## config.mk

```make
export PLATFORM = ihp-sg13g2
export DESIGN_NAME = mem_arbiter_flat
export DESIGN_NICKNAME = d
export VERILOG_FILES = /design/src/rtl/mem_arbiter_pkg.sv /design/src/rtl/mem_arbiter_if.sv /design/src/rtl/mem_arbiter_rr_pick.sv /design/src/rtl/mem_arbiter.sv /design/src/flat_wrapper.sv
export SDC_FILE = /design/constraint.sdc
export NUM_CORES = 1
export LEC_CHECK = 0
export BUFFER_PORTS_ARGS = -buffer_cell sg13g2_buf_4
export CORE_UTILIZATION = 40
export CTS_BUF_LIST = sg13g2_buf_4 sg13g2_buf_8
export CTS_CLUSTER_DIAMETER = 200
export DETAILED_ROUTE_END_ITERATION = 7
export PLACE_DENSITY_LB_ADDON = 0.1
export SLEW_MARGIN = 10
export SYNTH_ARGS = -nofsm -noshare
export SYNTH_HDL_FRONTEND = slang
export SYNTH_SLANG_ARGS = --single-unit
```

## constraint.sdc

```tcl
create_clock -name CLK -period 3 [get_ports CLK]
set_input_delay 0.15 -clock CLK [delete_from_list [all_inputs] [get_ports CLK]]
set_output_delay 0.15 -clock CLK [all_outputs]
set_load 0.02 [all_outputs]
```

## src/rtl/mem_arbiter_pkg.sv

```systemverilog
// Shared types for the RAM arbiter: RAM handshake states, word type and arbiter FSM states.
package mem_arbiter_pkg;
    typedef logic [31:0] word_t;

    typedef enum logic [1:0] {
        FREE   = 2'd0,
        BUSY   = 2'd1,
        ACCESS = 2'd2,
        ERROR  = 2'd3
    } ramstate_t;

    typedef enum logic {
        IDLE = 1'b0,
        XFER = 1'b1
    } arb_state_t;

    // Requesters of one class sit two indices apart, so the next in-class slot is g+2.
    function automatic int unsigned class_next(int unsigned g, int unsigned reqs);
        return (g + 2) % reqs;
    endfunction
endpackage

```

## src/rtl/mem_arbiter_if.sv

```systemverilog
// Cache-side request bus plus RAM port of the arbiter, bundled as one interface.
interface mem_arbiter_if #(parameter int REQS = 4);
    import mem_arbiter_pkg::*;
    localparam int GW = $clog2(REQS);

    logic [REQS-1:0] req_ren;
    logic [REQS-1:0] req_wen;
    logic [REQS-1:0] req_lock;
    word_t [REQS-1:0] req_addr;
    word_t [REQS-1:0] req_store;
    logic [REQS-1:0] req_wait;
    logic [REQS-1:0] req_err;
    word_t           req_load;
    logic            ramREN;
    logic            ramWEN;
    word_t           ramaddr;
    word_t           ramstore;
    word_t           ramload;
    ramstate_t       ramstate;
    logic [GW-1:0]   grant_id;
    logic            busy;

    // slave: the arbiter itself; master: caches and RAM model around it.
    modport slave (
        input  req_ren, req_wen, req_lock, req_addr, req_store, ramload, ramstate,
        output req_wait, req_err, req_load, ramREN, ramWEN, ramaddr, ramstore, grant_id, busy
    );
    modport master (
        output req_ren, req_wen, req_lock, req_addr, req_store, ramload, ramstate,
        input  req_wait, req_err, req_load, ramREN, ramWEN, ramaddr, ramstore, grant_id, busy
    );
endinterface

```

## src/rtl/mem_arbiter_rr_pick.sv

```systemverilog
// Round-robin picker: first masked request at or after ptr, wrapping around N slots.
module mem_arbiter_rr_pick #(
    parameter int N = 4
) (
    input  logic [N-1:0]         req,
    input  logic [N-1:0]         mask,
    input  logic [$clog2(N)-1:0] ptr,
    output logic                 found,
    output logic [$clog2(N)-1:0] idx
);
    localparam int W = $clog2(N);

    int          j;
    logic [W-1:0] jj;

    // Scan from the farthest offset down so the nearest hit is the one that sticks.
    always_comb begin
        found = 1'b0;
        idx   = ptr;
        j     = 0;
        jj    = '0;
        for (int off = N - 1; off >= 0; off--) begin
            j = int'(ptr) + off;
            if (j >= N) j = j - N;
            jj = W'(j);
            if (req[jj] && mask[jj]) begin
                found = 1'b1;
                idx   = jj;
            end
        end
    end
endmodule

```

## src/rtl/mem_arbiter.sv

```systemverilog
// Single-port RAM arbiter: dcache class over icache class, round-robin within a class,
// locked bursts, BUSY watchdog and ERROR propagation.
module mem_arbiter
    import mem_arbiter_pkg::*;
#(
    parameter int CPUS    = 2,
    parameter int TIMEOUT = 64
) (
    input  logic          CLK,
    input  logic          nRST,
    mem_arbiter_if.slave  bus
);
    localparam int REQS = 2 * CPUS;
    localparam int GW   = $clog2(REQS);
    localparam int CW   = $clog2(TIMEOUT + 1);

    arb_state_t      state, state_n;
    logic [GW-1:0]   grant, dptr, iptr, dpick, ipick, winner;
    logic            dfound, ifound, cap_ren, cap_wen;
    logic [CW-1:0]   cnt;
    logic [REQS-1:0] reqv, odd_mask;
    logic            xfer, drop, fail, done;

    assign reqv = bus.req_ren | bus.req_wen;

    for (genvar g = 0; g < REQS; g++) begin : g_mask
        assign odd_mask[g] = ((g % 2) == 1);
    end

    mem_arbiter_rr_pick #(.N(REQS)) u_dpick (
        .req(reqv), .mask(odd_mask), .ptr(dptr), .found(dfound), .idx(dpick)
    );
    mem_arbiter_rr_pick #(.N(REQS)) u_ipick (
        .req(reqv), .mask(~odd_mask), .ptr(iptr), .found(ifound), .idx(ipick)
    );

    assign winner = dfound ? dpick : ipick;
    assign xfer   = (state == XFER);

    // A requester that withdrew is not listening, so abort beats any RAM answer.
    always_comb begin
        drop = xfer && !reqv[grant];
        fail = xfer && !drop &&
               ((bus.ramstate == ERROR) ||
                ((bus.ramstate != ACCESS) && (cnt == CW'(TIMEOUT - 1))));
        done = xfer && !drop && ((bus.ramstate == ACCESS) || fail);
    end

    always_comb begin
        state_n = state;
        case (state)
            IDLE:    if (dfound || ifound) state_n = XFER;
            XFER:    if (drop || fail || (done && !bus.req_lock[grant])) state_n = IDLE;
            default: state_n = IDLE;
        endcase
    end

    always_ff @(posedge CLK or negedge nRST) begin
        if (!nRST) begin
            state   <= IDLE;
            grant   <= '0;
            cap_ren <= 1'b0;
            cap_wen <= 1'b0;
            dptr    <= '0;
            iptr    <= '0;
            cnt     <= '0;
        end else begin
            state <= state_n;
            if (state == IDLE && (dfound || ifound)) begin
                grant   <= winner;
                cap_ren <= bus.req_ren[winner];
                cap_wen <= bus.req_wen[winner];
            end
            if (done && state_n == XFER) begin
                cap_ren <= bus.req_ren[grant];
                cap_wen <= bus.req_wen[grant];
            end
            if (done) begin
                if (grant[0]) dptr <= GW'(class_next(grant, REQS));
                else          iptr <= GW'(class_next(grant, REQS));
            end
            cnt <= (xfer && state_n == XFER && !done) ? cnt + 1'b1 : '0;
        end
    end

    always_comb begin
        bus.req_wait = '1;
        bus.req_err  = '0;
        if (done) bus.req_wait[grant] = 1'b0;
        if (fail) bus.req_err[grant]  = 1'b1;
    end

    assign bus.req_load = bus.ramload;
    assign bus.ramREN   = xfer && cap_ren;
    assign bus.ramWEN   = xfer && cap_wen;
    assign bus.ramaddr  = xfer ? bus.req_addr[grant]  : '0;
    assign bus.ramstore = xfer ? bus.req_store[grant] : '0;
    assign bus.grant_id = grant;
    assign bus.busy     = xfer;
endmodule
```

## src/flat_wrapper.sv

```systemverilog
// flat-port wrapper written by rule: the top's interface ports become plain ports
module mem_arbiter_flat import mem_arbiter_pkg::*;
#(
    parameter int CPUS    = 2,
    parameter int TIMEOUT = 64
)
  (CLK, nRST, bus_req_ren, bus_req_wen, bus_req_lock, bus_req_addr, bus_req_store, bus_ramload, bus_ramstate, bus_req_wait, bus_req_err, bus_req_load, bus_ramREN, bus_ramWEN, bus_ramaddr, bus_ramstore, bus_grant_id, bus_busy);
  mem_arbiter_if bus_i ();
  input  logic CLK;
  input  logic nRST;
  input wire logic [$bits(bus_i.req_ren)-1:0] bus_req_ren;
  input wire logic [$bits(bus_i.req_wen)-1:0] bus_req_wen;
  input wire logic [$bits(bus_i.req_lock)-1:0] bus_req_lock;
  input wire logic [$bits(bus_i.req_addr)-1:0] bus_req_addr;
  input wire logic [$bits(bus_i.req_store)-1:0] bus_req_store;
  input wire logic [$bits(bus_i.ramload)-1:0] bus_ramload;
  input wire logic [$bits(bus_i.ramstate)-1:0] bus_ramstate;
  output wire logic [$bits(bus_i.req_wait)-1:0] bus_req_wait;
  output wire logic [$bits(bus_i.req_err)-1:0] bus_req_err;
  output wire logic [$bits(bus_i.req_load)-1:0] bus_req_load;
  output wire logic [$bits(bus_i.ramREN)-1:0] bus_ramREN;
  output wire logic [$bits(bus_i.ramWEN)-1:0] bus_ramWEN;
  output wire logic [$bits(bus_i.ramaddr)-1:0] bus_ramaddr;
  output wire logic [$bits(bus_i.ramstore)-1:0] bus_ramstore;
  output wire logic [$bits(bus_i.grant_id)-1:0] bus_grant_id;
  output wire logic [$bits(bus_i.busy)-1:0] bus_busy;
  assign bus_i.req_ren = bus_req_ren;
  assign bus_i.req_wen = bus_req_wen;
  assign bus_i.req_lock = bus_req_lock;
  assign bus_i.req_addr = bus_req_addr;
  assign bus_i.req_store = bus_req_store;
  assign bus_i.ramload = bus_ramload;
  assign bus_i.ramstate = bus_ramstate;
  assign bus_req_wait = bus_i.req_wait;
  assign bus_req_err = bus_i.req_err;
  assign bus_req_load = bus_i.req_load;
  assign bus_ramREN = bus_i.ramREN;
  assign bus_ramWEN = bus_i.ramWEN;
  assign bus_ramaddr = bus_i.ramaddr;
  assign bus_ramstore = bus_i.ramstore;
  assign bus_grant_id = bus_i.grant_id;
  assign bus_busy = bus_i.busy;
  mem_arbiter #(.CPUS(CPUS), .TIMEOUT(TIMEOUT)) u_core (.CLK(CLK), .nRST(nRST), .bus(bus_i));
endmodule
```

### Yosys cells after proc, flatten, opt, wreduce, memory -nomap -nowiden

Index checks and enable logic that the tools add are counted.

| storage, ports and cells | value |
|---|---|
| register bits | 16 |
| bits in latches | 0 |
| RAM bits | 0 |
| ROM bits | 0 |
| memories | 0 |

| cells by class | value |
|---|---|
| add/sub/neg operators | 16 |
| $mul | 0 |
| div/mod/pow operators | 0 |
| magnitude comparators | 19 |
| equality and inequality tests | 4 |
| shift operators | 0 |
| multiplexer cells | 87 |
| bitwise logic cells | 4 |
| reduce and logical (&&, ||, !) cells | 33 |

Operators by type and width:

| cell | number |
|---|---|
| $bmux W32 S2 | 2 |
| $mux W32 | 4 |
| $bmux W1 S2 | 22 |
| $mux W1 | 37 |
| $mux W2 | 17 |
| $lt A2 B3 Y1 const B | 10 |
| $logic_and A1 B1 Y1 | 21 |
| $ge A3 B3 Y1 const B | 6 |
| $sub A2 B1 Y2 const B | 8 |
| $add A2 B2 Y3 const B | 4 |
| $mux W4 | 2 |
| $add A7 B1 Y7 const B | 1 |
| $eq A7 B6 Y1 const B | 1 |
| $mux W7 | 1 |
| $add A2 B1 Y3 const B | 2 |
| $ge A2 B3 Y1 const B | 2 |
| $logic_or A1 B1 Y1 | 5 |
| $eq A2 B2 Y1 const B | 2 |
| $logic_not A1 Y1 | 4 |
| $not A4 Y4 | 1 |
| $or A4 B4 Y4 | 1 |
| $reduce_and A2 Y1 | 2 |
| $add A2 B2 Y2 const B | 1 |
| $demux W1 S2 | 1 |
| 5 further kinds | 6 |

### Logic depth before layout (Yosys ltp)

Gate-level depths: netlist of run 1.

| logic depth | value |
|---|---|
| depth after elaboration | 17 |
| depth in mapped cells | 8 |

### Cells and area by module

From an unflattened synthesis of run 1, not the netlist that was laid out.

| second synthesis, totals | value |
|---|---|
| cell total of the unflattened synthesis | 330 |
| area, all modules | 5,635.5 um2 |

Modules (own cells, without submodules):

| module | instances | cells an instance | area an instance (um2) | sequential area each (um2) |
|---|---|---|---|---|
| mem_arbiter | 1 | 288 | 5,247.2 | 783.8 |
| mem_arbiter_rr_pick | 2 | 21 | 194.1 | 0.0 |

### Least setup slack after synthesis of run 1

Ideal clock, no wire load.

| timing | value |
|---|---|
| path kind | register to output |
| start point | register u_core.grant[0], in the netlist u_core.bus.grant_id[0] |
| end point | output bus_ramaddr[10] |
| arrival | 1.128 ns |
| data required time | 2.850 ns |
| setup slack | 1.722 ns |
| stages on the path, launching flop included | 6 |
| path through | dfrbpq_1 buf_4 buf_4 buf_2 mux4_1 and2_1 |

| between the ends | value |
|---|---|
| cells in the longest elaborated chain, start to end | 3 |

RTL lines:

| item | line | source |
|---|---|---|
| start, declared | mem_arbiter.sv:18 | `logic [GW-1:0] grant, dptr, iptr, dpick, ipick, winner;` |
| start signal, assigned | mem_arbiter.sv:70 | `grant <= winner;` |
| $bmux W32 S2 | mem_arbiter.sv:96 | `assign bus.ramaddr = xfer ? bus.req_addr[grant] : '0;` |
| $mux W32 (not written as such) | mem_arbiter.sv:96 |  |
| $mux W32 | mem_arbiter.sv:96 |  |
| end, declared | flat_wrapper.sv:23 | `output wire logic [$bits(bus_i.ramaddr)-1:0] bus_ramaddr;` |

Every way passes these cells. The select of a mux whose other input is x is not followed.

### Worst setup path in the final report of run 1

| timing | value |
|---|---|
| start point | register u_core.grant[0], in the netlist u_core.bus.grant_id[0] |
| end point | output bus_ramaddr[11] |

The elaborated chain is that of the path after synthesis.

==> results_dict.tcl, run 1 <==
set metrics [dict create \
    critPathRequiredTime_ns 2.85 \
    overflow 0 \
    synthesis.nets 610 \
    cp_num_cells 5 \
    clk_latency_ns 0.19 \
    drc_errors 0 \
    drv_fanout 0 \
    ios 413 \
    cts-resized-gates 0 \
    hold_class "primary input to async pin" \
    cts_inserted_buffers 5 \
    clkSlewWorstSetupHoldPaths_ns 0.04 \
    fin_crit_ns 1.92 \
    post-cts-setup-buffers 0 \
    fin_crit_sh 0.640 \
    crit_path_end "bus_ramaddr[11]" \
    grt_pass1_vias 3871 \
    status "finished, final reports clean" \
    vias_per_cell 5.93 \
    avgSynthCellArea_sq_um 17.3 \
    synth-seq-area-share 0.139 \
    drt-initial-drc-count 215 \
    worstMarginPinSlew_ns 0.387 \
    worst-path-max-fanout 8 \
    setup_violations 0 \
    syn_to_final_growth_pct 92.3 \
    portBuffers 348 \
    rsz0062_at_grt "no" \
    dieArea_sq_um 22500 \
    clockBufferDepth 2 \
    cp_top_family "buffers and inverters" \
    coreArea_sq_um 13000 \
    row_count 30 \
    ir_worst_vdd_uv 6020 \
    holdBufCountCts 0 \
    cts_tree "done" \
    r2r_end "u_core.cnt[0]" \
    taps 0 \
    htreeDepth 2 \
    relSlewSlack 0.846 \
    vias 3757 \
    slew_viol_final 0 \
    worstPathArrival_ns 1.77 \
    yosysWarnings 1 \
    skew_ns 0.00556 \
    gp_congestion 0.675 \
    max_freq_ghz 0.521 \
    grt_max_degree 9 \
    antenna_found_initial 0 \
    insertedDiodeCount 0 \
    cellPowerDensity_nw_per_um2 334 \
    syn_area_sq_um 5300 \
    post_drt_wl_per_cell_um 41.0 \
    setup.reg_to_reg.worst_slack_ns 1.53 \
    critPathLaunch "u_core.bus.grant_id[0]" \
    slowest_stage "buf_1" \
    die_w_um 150 \
    track_usage 0.152 \
    ant_nets 0 \
    final_cell_area_sq_um 10200 \
    ys_ff_latch 15 \
    grt_pass1_wl_mm 35.7 \
    crit_chain "buf_1 > buf_1 > mux4_1 > and2_1 > buf_4" \
    hold_violations 0 \
    start_util 0.408 \
    r2r_cells 6 \
    wl_mm 26.0 \
    synth_cell_type_count 29 \
    slowest_delay_ns 0.39 \
    place_area_sq_um 10100 \
    cp-start-kind "register" \
    final.setup.tns_ns 0 \
    critical_path.reg2reg.startpoint "u_core.bus.grant_id[0]" \
    worst_path_most_repeated_cell "buf_1" \
    p_leak_uw 0.293 \
    drive_gt1_frac 0.562 \
    syn_inst 306 \
    end_kind "output port" \
    cts.sinks 15 \
    dr.pass1.iters 5 \
    drv_cap 0 \
    cts_root_buf "buf_4" \
    fp.dieH_um 150 \
    nets 939 \
    dp_hpwl_mm 23.9 \
    criticalPathCategory "register to output port" \
    cp_num_buf_inv 3 \
]
-- state kept, by name (all words and copies together), names as in the netlist --
name,count
u_core.bus.busy,1
u_core.iptr,2
u_core.cnt,7
u_core.bus.grant_id,2
u_core.cap_ren,1
u_core.cap_wen,1
u_core.dptr,1
-- cells in the final DEF (no fill, tap or decap), types with 2 or more instances in the layout --
cell,instances
a21oi_1,8
a221oi_1,3
and2_1,69
buf_1,35
buf_4,353
dfrbpq_1,15
inv_1,11
mux2_1,3
mux4_1,67
nand2_1,3
nand2b_1,4
nand3_1,4
nor2_1,16
nor2b_1,4
nor3_1,10
nor4_1,2
o21ai_1,7
or2_1,5
or3_1,3
xnor2_1,2
xor2_1,3
-- cell type report --
| class | count | area [sq um] |
|---|---|---|
| Timing Repair Buffer | 383 | 5310 |
| Multi-Input combinational cell | 220 | 4020 |
| Fill cell | 555 | 2810 |
| Sequential cell | 15 | 735 |
| Clock buffer | 5 | 72.6 |
| Inverter | 10 | 54.4 |
| Clock inverter | 1 | 5.44 |
-- synthesized netlist by cell type (all sizes together) --
library cell,n,area (sq um)
a21o,1,12.7
a21oi,9,87.1
a221oi,3,43.5
a22oi,1,10.8
and2,69,626
buf,61,490
dfrbpq,15,735
inv,10,54.4
mux2,3,54.4
mux4,67,2550
nand2,3,21.8
nand2b,4,36.3
nand3,4,36.3
nand3b,1,12.7
nand4,1,10.9
nor2,16,116
nor2b,4,36.3
nor3,10,90.7
nor4,3,43.5
o21ai,7,63.5
or2,6,56.2
or3,3,38.1
xnor2,2,29.0
xor2,3,43.5
-- worst register-to-register path, delay by kind of cell (launching register included) --
kind	cells	stage delay, ns
simple gates	3	0.51
flops	1	0.27
buf+inv	1	0.20
compound gates	2	0.37
-- report_power, final --
part | internal [uW] | total (uW) | switching, uW
clock | 62.1 | 116 | 53.5
combinational | 1720 | 2910 | 1190
sequential | 346 | 387 | 41.0
-- per-layer routing --
metal   up-vias  wire (um)  track usage
Metal5        -         42     0.000803
Metal4        4       1280       0.0170
Metal3      133      11300        0.227
Metal2     1769      13400        0.382
Metal1     1851          -            -
-- cells by family (layout without fill, tap and decap cells) --
group,after synthesis,in the layout,synth area share
buf+inv,71,399,0.103
compound gates,21,21,0.0411
mux,70,70,0.492
xor+xnor,5,5,0.0137
simple gates,124,124,0.212
flops,15,15,0.139
-- how the worst min path moves through the flow --
stage                 endpoint  slack (ns)  depth (start not counted)
2_1_floorplan  u_core.bus.busy        0.25                          0
3_3_place_gp     u_core.cnt[6]        0.27                          2
3_5_place_dp    u_core.iptr[0]        0.28                          1
4_1_cts          u_core.cnt[0]        0.17                          1
5_1_grt          u_core.cnt[0]        0.16                          1
6_report       u_core.bus.busy        0.17                          1
-- stage by stage --
stage          utilization  power (uW)  hold WS, ns  setup WS (ns)  instances
3_5_place_dp         0.778        3290        0.277           1.29        628
4_1_cts              0.784        3420        0.171           1.08        634
3_3_place_gp         0.778        3240        0.274           1.38        628
2_1_floorplan            -        2240        0.247           1.72        306
6_report             0.784        3410        0.172           1.08        634
5_1_grt              0.784        3580        0.163           1.01        634
(Power assumes the default switching activity.)
==> run 2, diff against run 1 <==
--- a/config.mk
+++ b/config.mk
@@ -5,8 +5,9 @@
 export SDC_FILE = /design/constraint.sdc
 export NUM_CORES = 1
 export LEC_CHECK = 0
+export ABC_AREA = 1
 export BUFFER_PORTS_ARGS = -buffer_cell sg13g2_buf_4
-export CORE_UTILIZATION = 40
+export CORE_UTILIZATION = 30
 export CTS_BUF_LIST = sg13g2_buf_4 sg13g2_buf_8
 export CTS_CLUSTER_DIAMETER = 200
 export DETAILED_ROUTE_END_ITERATION = 7
==> constraint.sdc (replaced) <==
create_clock -name CLK -period 1.6 [get_ports CLK]
set_input_delay 0.08 -clock CLK [delete_from_list [all_inputs] [get_ports CLK]]
set_output_delay 0.08 -clock CLK [all_outputs]
set_load 0.02 [all_outputs]
==> results_dict.tcl, run 2 <==
set metrics [dict create \
    hold_violations 0 \
    synth-seq-area-share 0.173 \
    hold_class "primary input to register" \
    wl_metal2_mm 13.3 \
    vias_per_cell 5.91 \
    ant_nets 0 \
    hold_path_depth 2 \
    setup_violations 0 \
    start_util 0.305 \
    whs_endpoint "u_core.cnt[5]" \
    worstPathArrival_ns 1.39 \
    grt_max_degree 9 \
    syn_inst 405 \
    skew_ns 0.00355 \
    fillers 718 \
    fin_crit_ns 1.47 \
    gp_congestion 0.647 \
    synth_ff_type "dfrbpq_1" \
    portBuffers 348 \
    cts_root_buf "buf_4" \
    slew_viol_final 0 \
    yosysMostFrequentCell "a22oi_1" \
    routed-wl-metal4_mm 1.12 \
    cts_tree "done" \
    p_leak_uw 0.386 \
    synthesis.nets 709 \
    worstMarginPinSlew_ns 0.239 \
    wl_metal3_mm 11.8 \
    drt-initial-drc-count 312 \
    synth_top_area_share 0.328 \
    final_cell_mix "buf_4 (353), a22oi_1 (128), a21oi_1 (68), buf_1 (45)" \
    worst-path-max-fanout 8 \
    clockBufferDepth 2 \
    synth_cell_type_count 23 \
    drive_gt1_frac 0.513 \
    vias 4423 \
    track_usage 0.144 \
    htreeDepth 2 \
    cp-start-kind "register" \
    antenna_found_initial 0 \
    max_freq_ghz 0.682 \
    ir_worst_vdd_uv 10200 \
    yosysWarnings 1 \
    setup.reg_to_reg.worst_slack_ns 0.39 \
    min-delay-start "bus_ramstate[1]" \
    ys_chip_area_sq_um 4240 \
    place_inst 742 \
    die_w_um 154 \
    rsz0062_at_grt "no" \
    insertedDiodeCount 0 \
    clk_latency_ns 0.18 \
    fin_cells 749 \
    dr.pass1.iters 5 \
    drv_fanout 0 \
    ys_top_cells_by_area "a22oi_1 (33%), dfrbpq_1 (17%), a21oi_1 (15%)" \
    syn_area_sq_um 4240 \
    syn_to_final_growth_pct 120 \
    ios 413 \
    clkSlewWorstSetupHoldPaths_ns 0.04 \
    coreArea_sq_um 13900 \
    fp.dieH_um 154 \
    final.setup.tns_ns 0 \
    avgSynthCellArea_sq_um 10.5 \
    pre_cts_ws_ns 0.251 \
    synth_largest_area_cell "a22oi_1" \
    grt_pass1_wl_mm 37.5 \
    cts_inserted_buffers 5 \
    nets 1054 \
    wl_mm 26.3 \
    final_common_cell "buf_4" \
    fin_crit_sh 0.916 \
    drc_errors 0 \
    criticalPathCategory "register to output port" \
    overflow 0 \
    synth_common_cells "a22oi_1 (128), a21oi_1 (68), buf_1 (65), inv_1 (26), nor2_1 (25)" \
    drv_cap 0 \
    relSlewSlack 0.905 \
    dp_hpwl_mm 24.1 \
    cts.sinks 15 \
    ys_ff_latch 15 \
    setup_ws_ns 0.135 \
    hold_ws_ns 0.0401 \
    taps 0 \
    row_count 31 \
    r2r_end "u_core.cap_wen" \
    critical_path.reg2reg.startpoint "u_core.bus.grant_id[1]" \
    r2r_cells 8 \
    critPathRequiredTime_ns 1.52 \
    end_kind "output port" \
    largest_reg_flops 7 \
    grt_pass1_vias 4479 \
    post_drt_wl_per_cell_um 35.1 \
    dieArea_sq_um 23700 \
    status "finished, final reports clean" \
    regMostFlops "u_core.cnt" \
    cellPowerDensity_nw_per_um2 572 \
]
run 2: report_power, final:
| group | total, uW | switching (uW) | internal, uW |
|---|---|---|---|
| registers | 716 | 66.4 | 649 |
| clock network | 203 | 86.7 | 116 |
| logic | 4420 | 2470 | 1950 |
run 2: per-layer routing:
metal,track usage,vias up,part of all wire
Metal5,0,-,0.00095
Metal4,0.00483,4,0.042
Metal3,0.228,171,0.45
Metal2,0.361,2055,0.51
Metal1,-,2193,-
run 2: metrics by stage:
step                power (uW)  utilization  cell area (sq um)
finish                    5340        0.673               9350
global route              5700        0.673               9350
CTS                       5300        0.670               9320
detailed placement        5080        0.665               9240
global placement          5030        0.665               9240
floorplan                 2850            -               4240
run 2: worst max path at each step:
stage / to / from / depth (start not counted)
after floorplan: bus_req_err[0] / u_core.bus.grant_id[0] / 9
after global placement: bus_ramaddr[20] / u_core.bus.grant_id[0] / 7
after detailed placement: bus_ramaddr[6] / u_core.bus.grant_id[0] / 7
after CTS: bus_ramstore[27] / u_core.bus.grant_id[0] / 7
after global routing: bus_ramaddr[20] / u_core.bus.grant_id[1] / 7
final: bus_ramstore[19] / u_core.bus.grant_id[1] / 7
run 2: kinds of logic (layout without fill, tap and decap cells):
family / after synthesis / in the layout / synth area share
compound gates: 209 / 209 / 0.501
buf+inv: 94 / 438 / 0.151
flops: 15 / 15 / 0.173
simple gates: 87 / 87 / 0.175
run 2: layout make-up:
class / count / area [sq um] / share of cell area
clock buffer: 5 / 72.6 / 0.00777
timing repair buffer: 405 / 5500 / 0.589
multi-input combinational: 296 / 2880 / 0.308
sequential: 15 / 737 / 0.0788
inverter: 27 / 152 / 0.0163
clock inverter: 1 / 5.44 / 0.000582
run 2: worst max-delay path, stage by stage (launching register included):
cell and delay (ns):
dfrbpq_1 0.25, nand2_1 0.12, inv_1 0.18, buf_8 0.14
buf_1 0.15, a22oi_1 0.09, a21oi_1 0.13, buf_4 0.14
run 2: what timing repair did:
action                                  in CTS  in global routing
gates resized for setup                      0                 11
hold buffers                                 0                  0
setup buffers                                0                  1
endpoints found under the setup margin       0                 57
==> run 3, diff against run 2 <==
--- a/config.mk
+++ b/config.mk
@@ -12,6 +12,7 @@
 export CTS_CLUSTER_DIAMETER = 200
 export DETAILED_ROUTE_END_ITERATION = 7
 export PLACE_DENSITY_LB_ADDON = 0.1
+export REMOVE_ABC_BUFFERS = 1
 export SLEW_MARGIN = 10
 export SYNTH_ARGS = -nofsm -noshare
 export SYNTH_HDL_FRONTEND = slang
==> results_dict.tcl, run 3 (synthesis results as in run 2) <==
set metrics [dict create \
    htreeDepth 2 \
    dieArea_sq_um 23700 \
    seqPwrFrac 0.133 \
    place_area_sq_um 9240 \
    max_freq_ghz 0.665 \
    grt_pass1_vias 4847 \
    vias_per_cell 6.01 \
    antenna_found_initial 0 \
    relSlewSlack 0.910 \
    ant_nets 0 \
    status "finished, final reports clean" \
    taps 0 \
    drt-initial-drc-count 264 \
    criticalPathCategory "register to output port" \
    cts.sinks 15 \
    final_common_cell "buf_4" \
    dr.pass1.iters 5 \
    dp_hpwl_mm 27.3 \
    hold_class "primary input to register" \
    post_drt_wl_per_cell_um 39.9 \
    syn_to_final_growth_pct 120 \
    drive_gt1_frac 0.512 \
    grt_pass1_wl_mm 41.4 \
    wl_mm 29.9 \
    final_cell_area_sq_um 9350 \
    worst-path-max-fanout 8 \
    drc_errors 0 \
    pwr-share-comb 0.830 \
    drv_cap 0 \
    cts_root_buf "buf_4" \
    switching_power_uw 2640 \
    setup_ws_ns 0.0953 \
    grt_max_degree 9 \
    routed-wl-metal4_mm 1.15 \
    hold_violations 0 \
    drv_fanout 0 \
    row_count 31 \
    final.setup.tns_ns 0 \
    wl_metal2_mm 12.0 \
    insertedDiodeCount 0 \
    largest_reg_flops 7 \
    clockBufferDepth 2 \
    gp_congestion 0.738 \
    worstMarginPinSlew_ns 0.225 \
    critPathRequiredTime_ns 1.52 \
    vias 4495 \
    ir_worst_vdd_uv 10300 \
    track_usage 0.166 \
    fin_crit_sh 0.940 \
    skew_ns 0.00160 \
    rsz0062_at_grt "yes" \
    end_kind "output port" \
    swShare 0.491 \
    fp.dieH_um 154 \
    slew_viol_final 0 \
    final_cell_mix "buf_4 (353), a22oi_1 (128), a21oi_1 (68), buf_1 (44)" \
    clkSlewWorstSetupHoldPaths_ns 0.03 \
    p_clk_frac 0.037 \
    cts_inserted_buffers 5 \
    r2r_cells 10 \
    cellPowerDensity_nw_per_um2 575 \
    cp-start-kind "register" \
    cts_tree "done" \
    wl_metal3_mm 15.4 \
    ios 413 \
    regMostFlops "u_core.cnt" \
    portBuffers 348 \
    pre_cts_ws_ns 0.194 \
    worstPathArrival_ns 1.42 \
    hold_ws_ns 0.0466 \
    hold_path_depth 2 \
    overflow 0 \
    start_util 0.305 \
    p_leak_uw 0.382 \
    nets 1053 \
    p_int_uw 2740 \
    fin_crit_ns 1.50 \
    die_w_um 154 \
    clk_latency_ns 0.18 \
    coreArea_sq_um 13900 \
    setup_violations 0 \
]
## run 3: what timing repair did
action                                  in CTS  in global routing
endpoints found under the setup margin       0                 59
setup buffers                                0                  1
resized for setup                            0                 13
hold endpoints to repair                     0                  0
hold buffers                                 0                  0
## run 3: stage by stage
| stage | cells | power, uW | util |
|---|---|---|---|
| after floorplan | 338 | 2740 | - |
| after global placement | 741 | 5050 | 0.665 |
| after detailed placement | 741 | 5100 | 0.665 |
| after CTS | 747 | 5310 | 0.671 |
| after global routing | 748 | 5710 | 0.673 |
| final | 748 | 5380 | 0.673 |
## run 3: final cells by class
class	instances	area [sq um]
repair buffers	404	5510
fillers	727	4540
multi-input cells	296	2880
flip-flops and latches	15	735
inverters	27	152
clock buffers	5	72.6
clock inverters	1	5.44
## run 3: final timing paths
check	startpoint	endpoint	slack, ns
worst min register to register	u_core.cnt[0]	u_core.cnt[0]	0.28
worst max register to register	u_core.bus.grant_id[0]	u_core.dptr[1]	0.41
max in group asynchronous	nRST	u_core.iptr[0]	1.19
worst min-delay path	bus_ramstate[1]	u_core.cnt[5]	0.05
min in group asynchronous	nRST	u_core.dptr[1]	0.12
worst max-delay path	u_core.bus.grant_id[0]	bus_ramaddr[29]	0.1
## run 3: power groups by stage
stage          registers (uW)  logic (uW)  clock network, uW
4_1_cts                   710        4390                204
5_1_grt                   723        4770                222
3_3_place_gp              712        4340                  0
6_report                  714        4460                201
3_5_place_dp              717        4380                  0
2_1_floorplan             718        2020                  0
## run 3: worst max-delay path: stages, from the launching register on
cell      delay (ns)
dfrbpq_1        0.25
inv_2           0.07
nand2_1         0.09
inv_1           0.12
buf_1           0.20
buf_2           0.18
a22oi_1         0.08
a21oi_1         0.12
buf_4           0.13
## run 3: routing by layer
layer   track usage  part of all wire
Metal5       0.0284             0.047
Metal4      0.00367             0.038
Metal3        0.302              0.51
Metal2        0.328              0.40
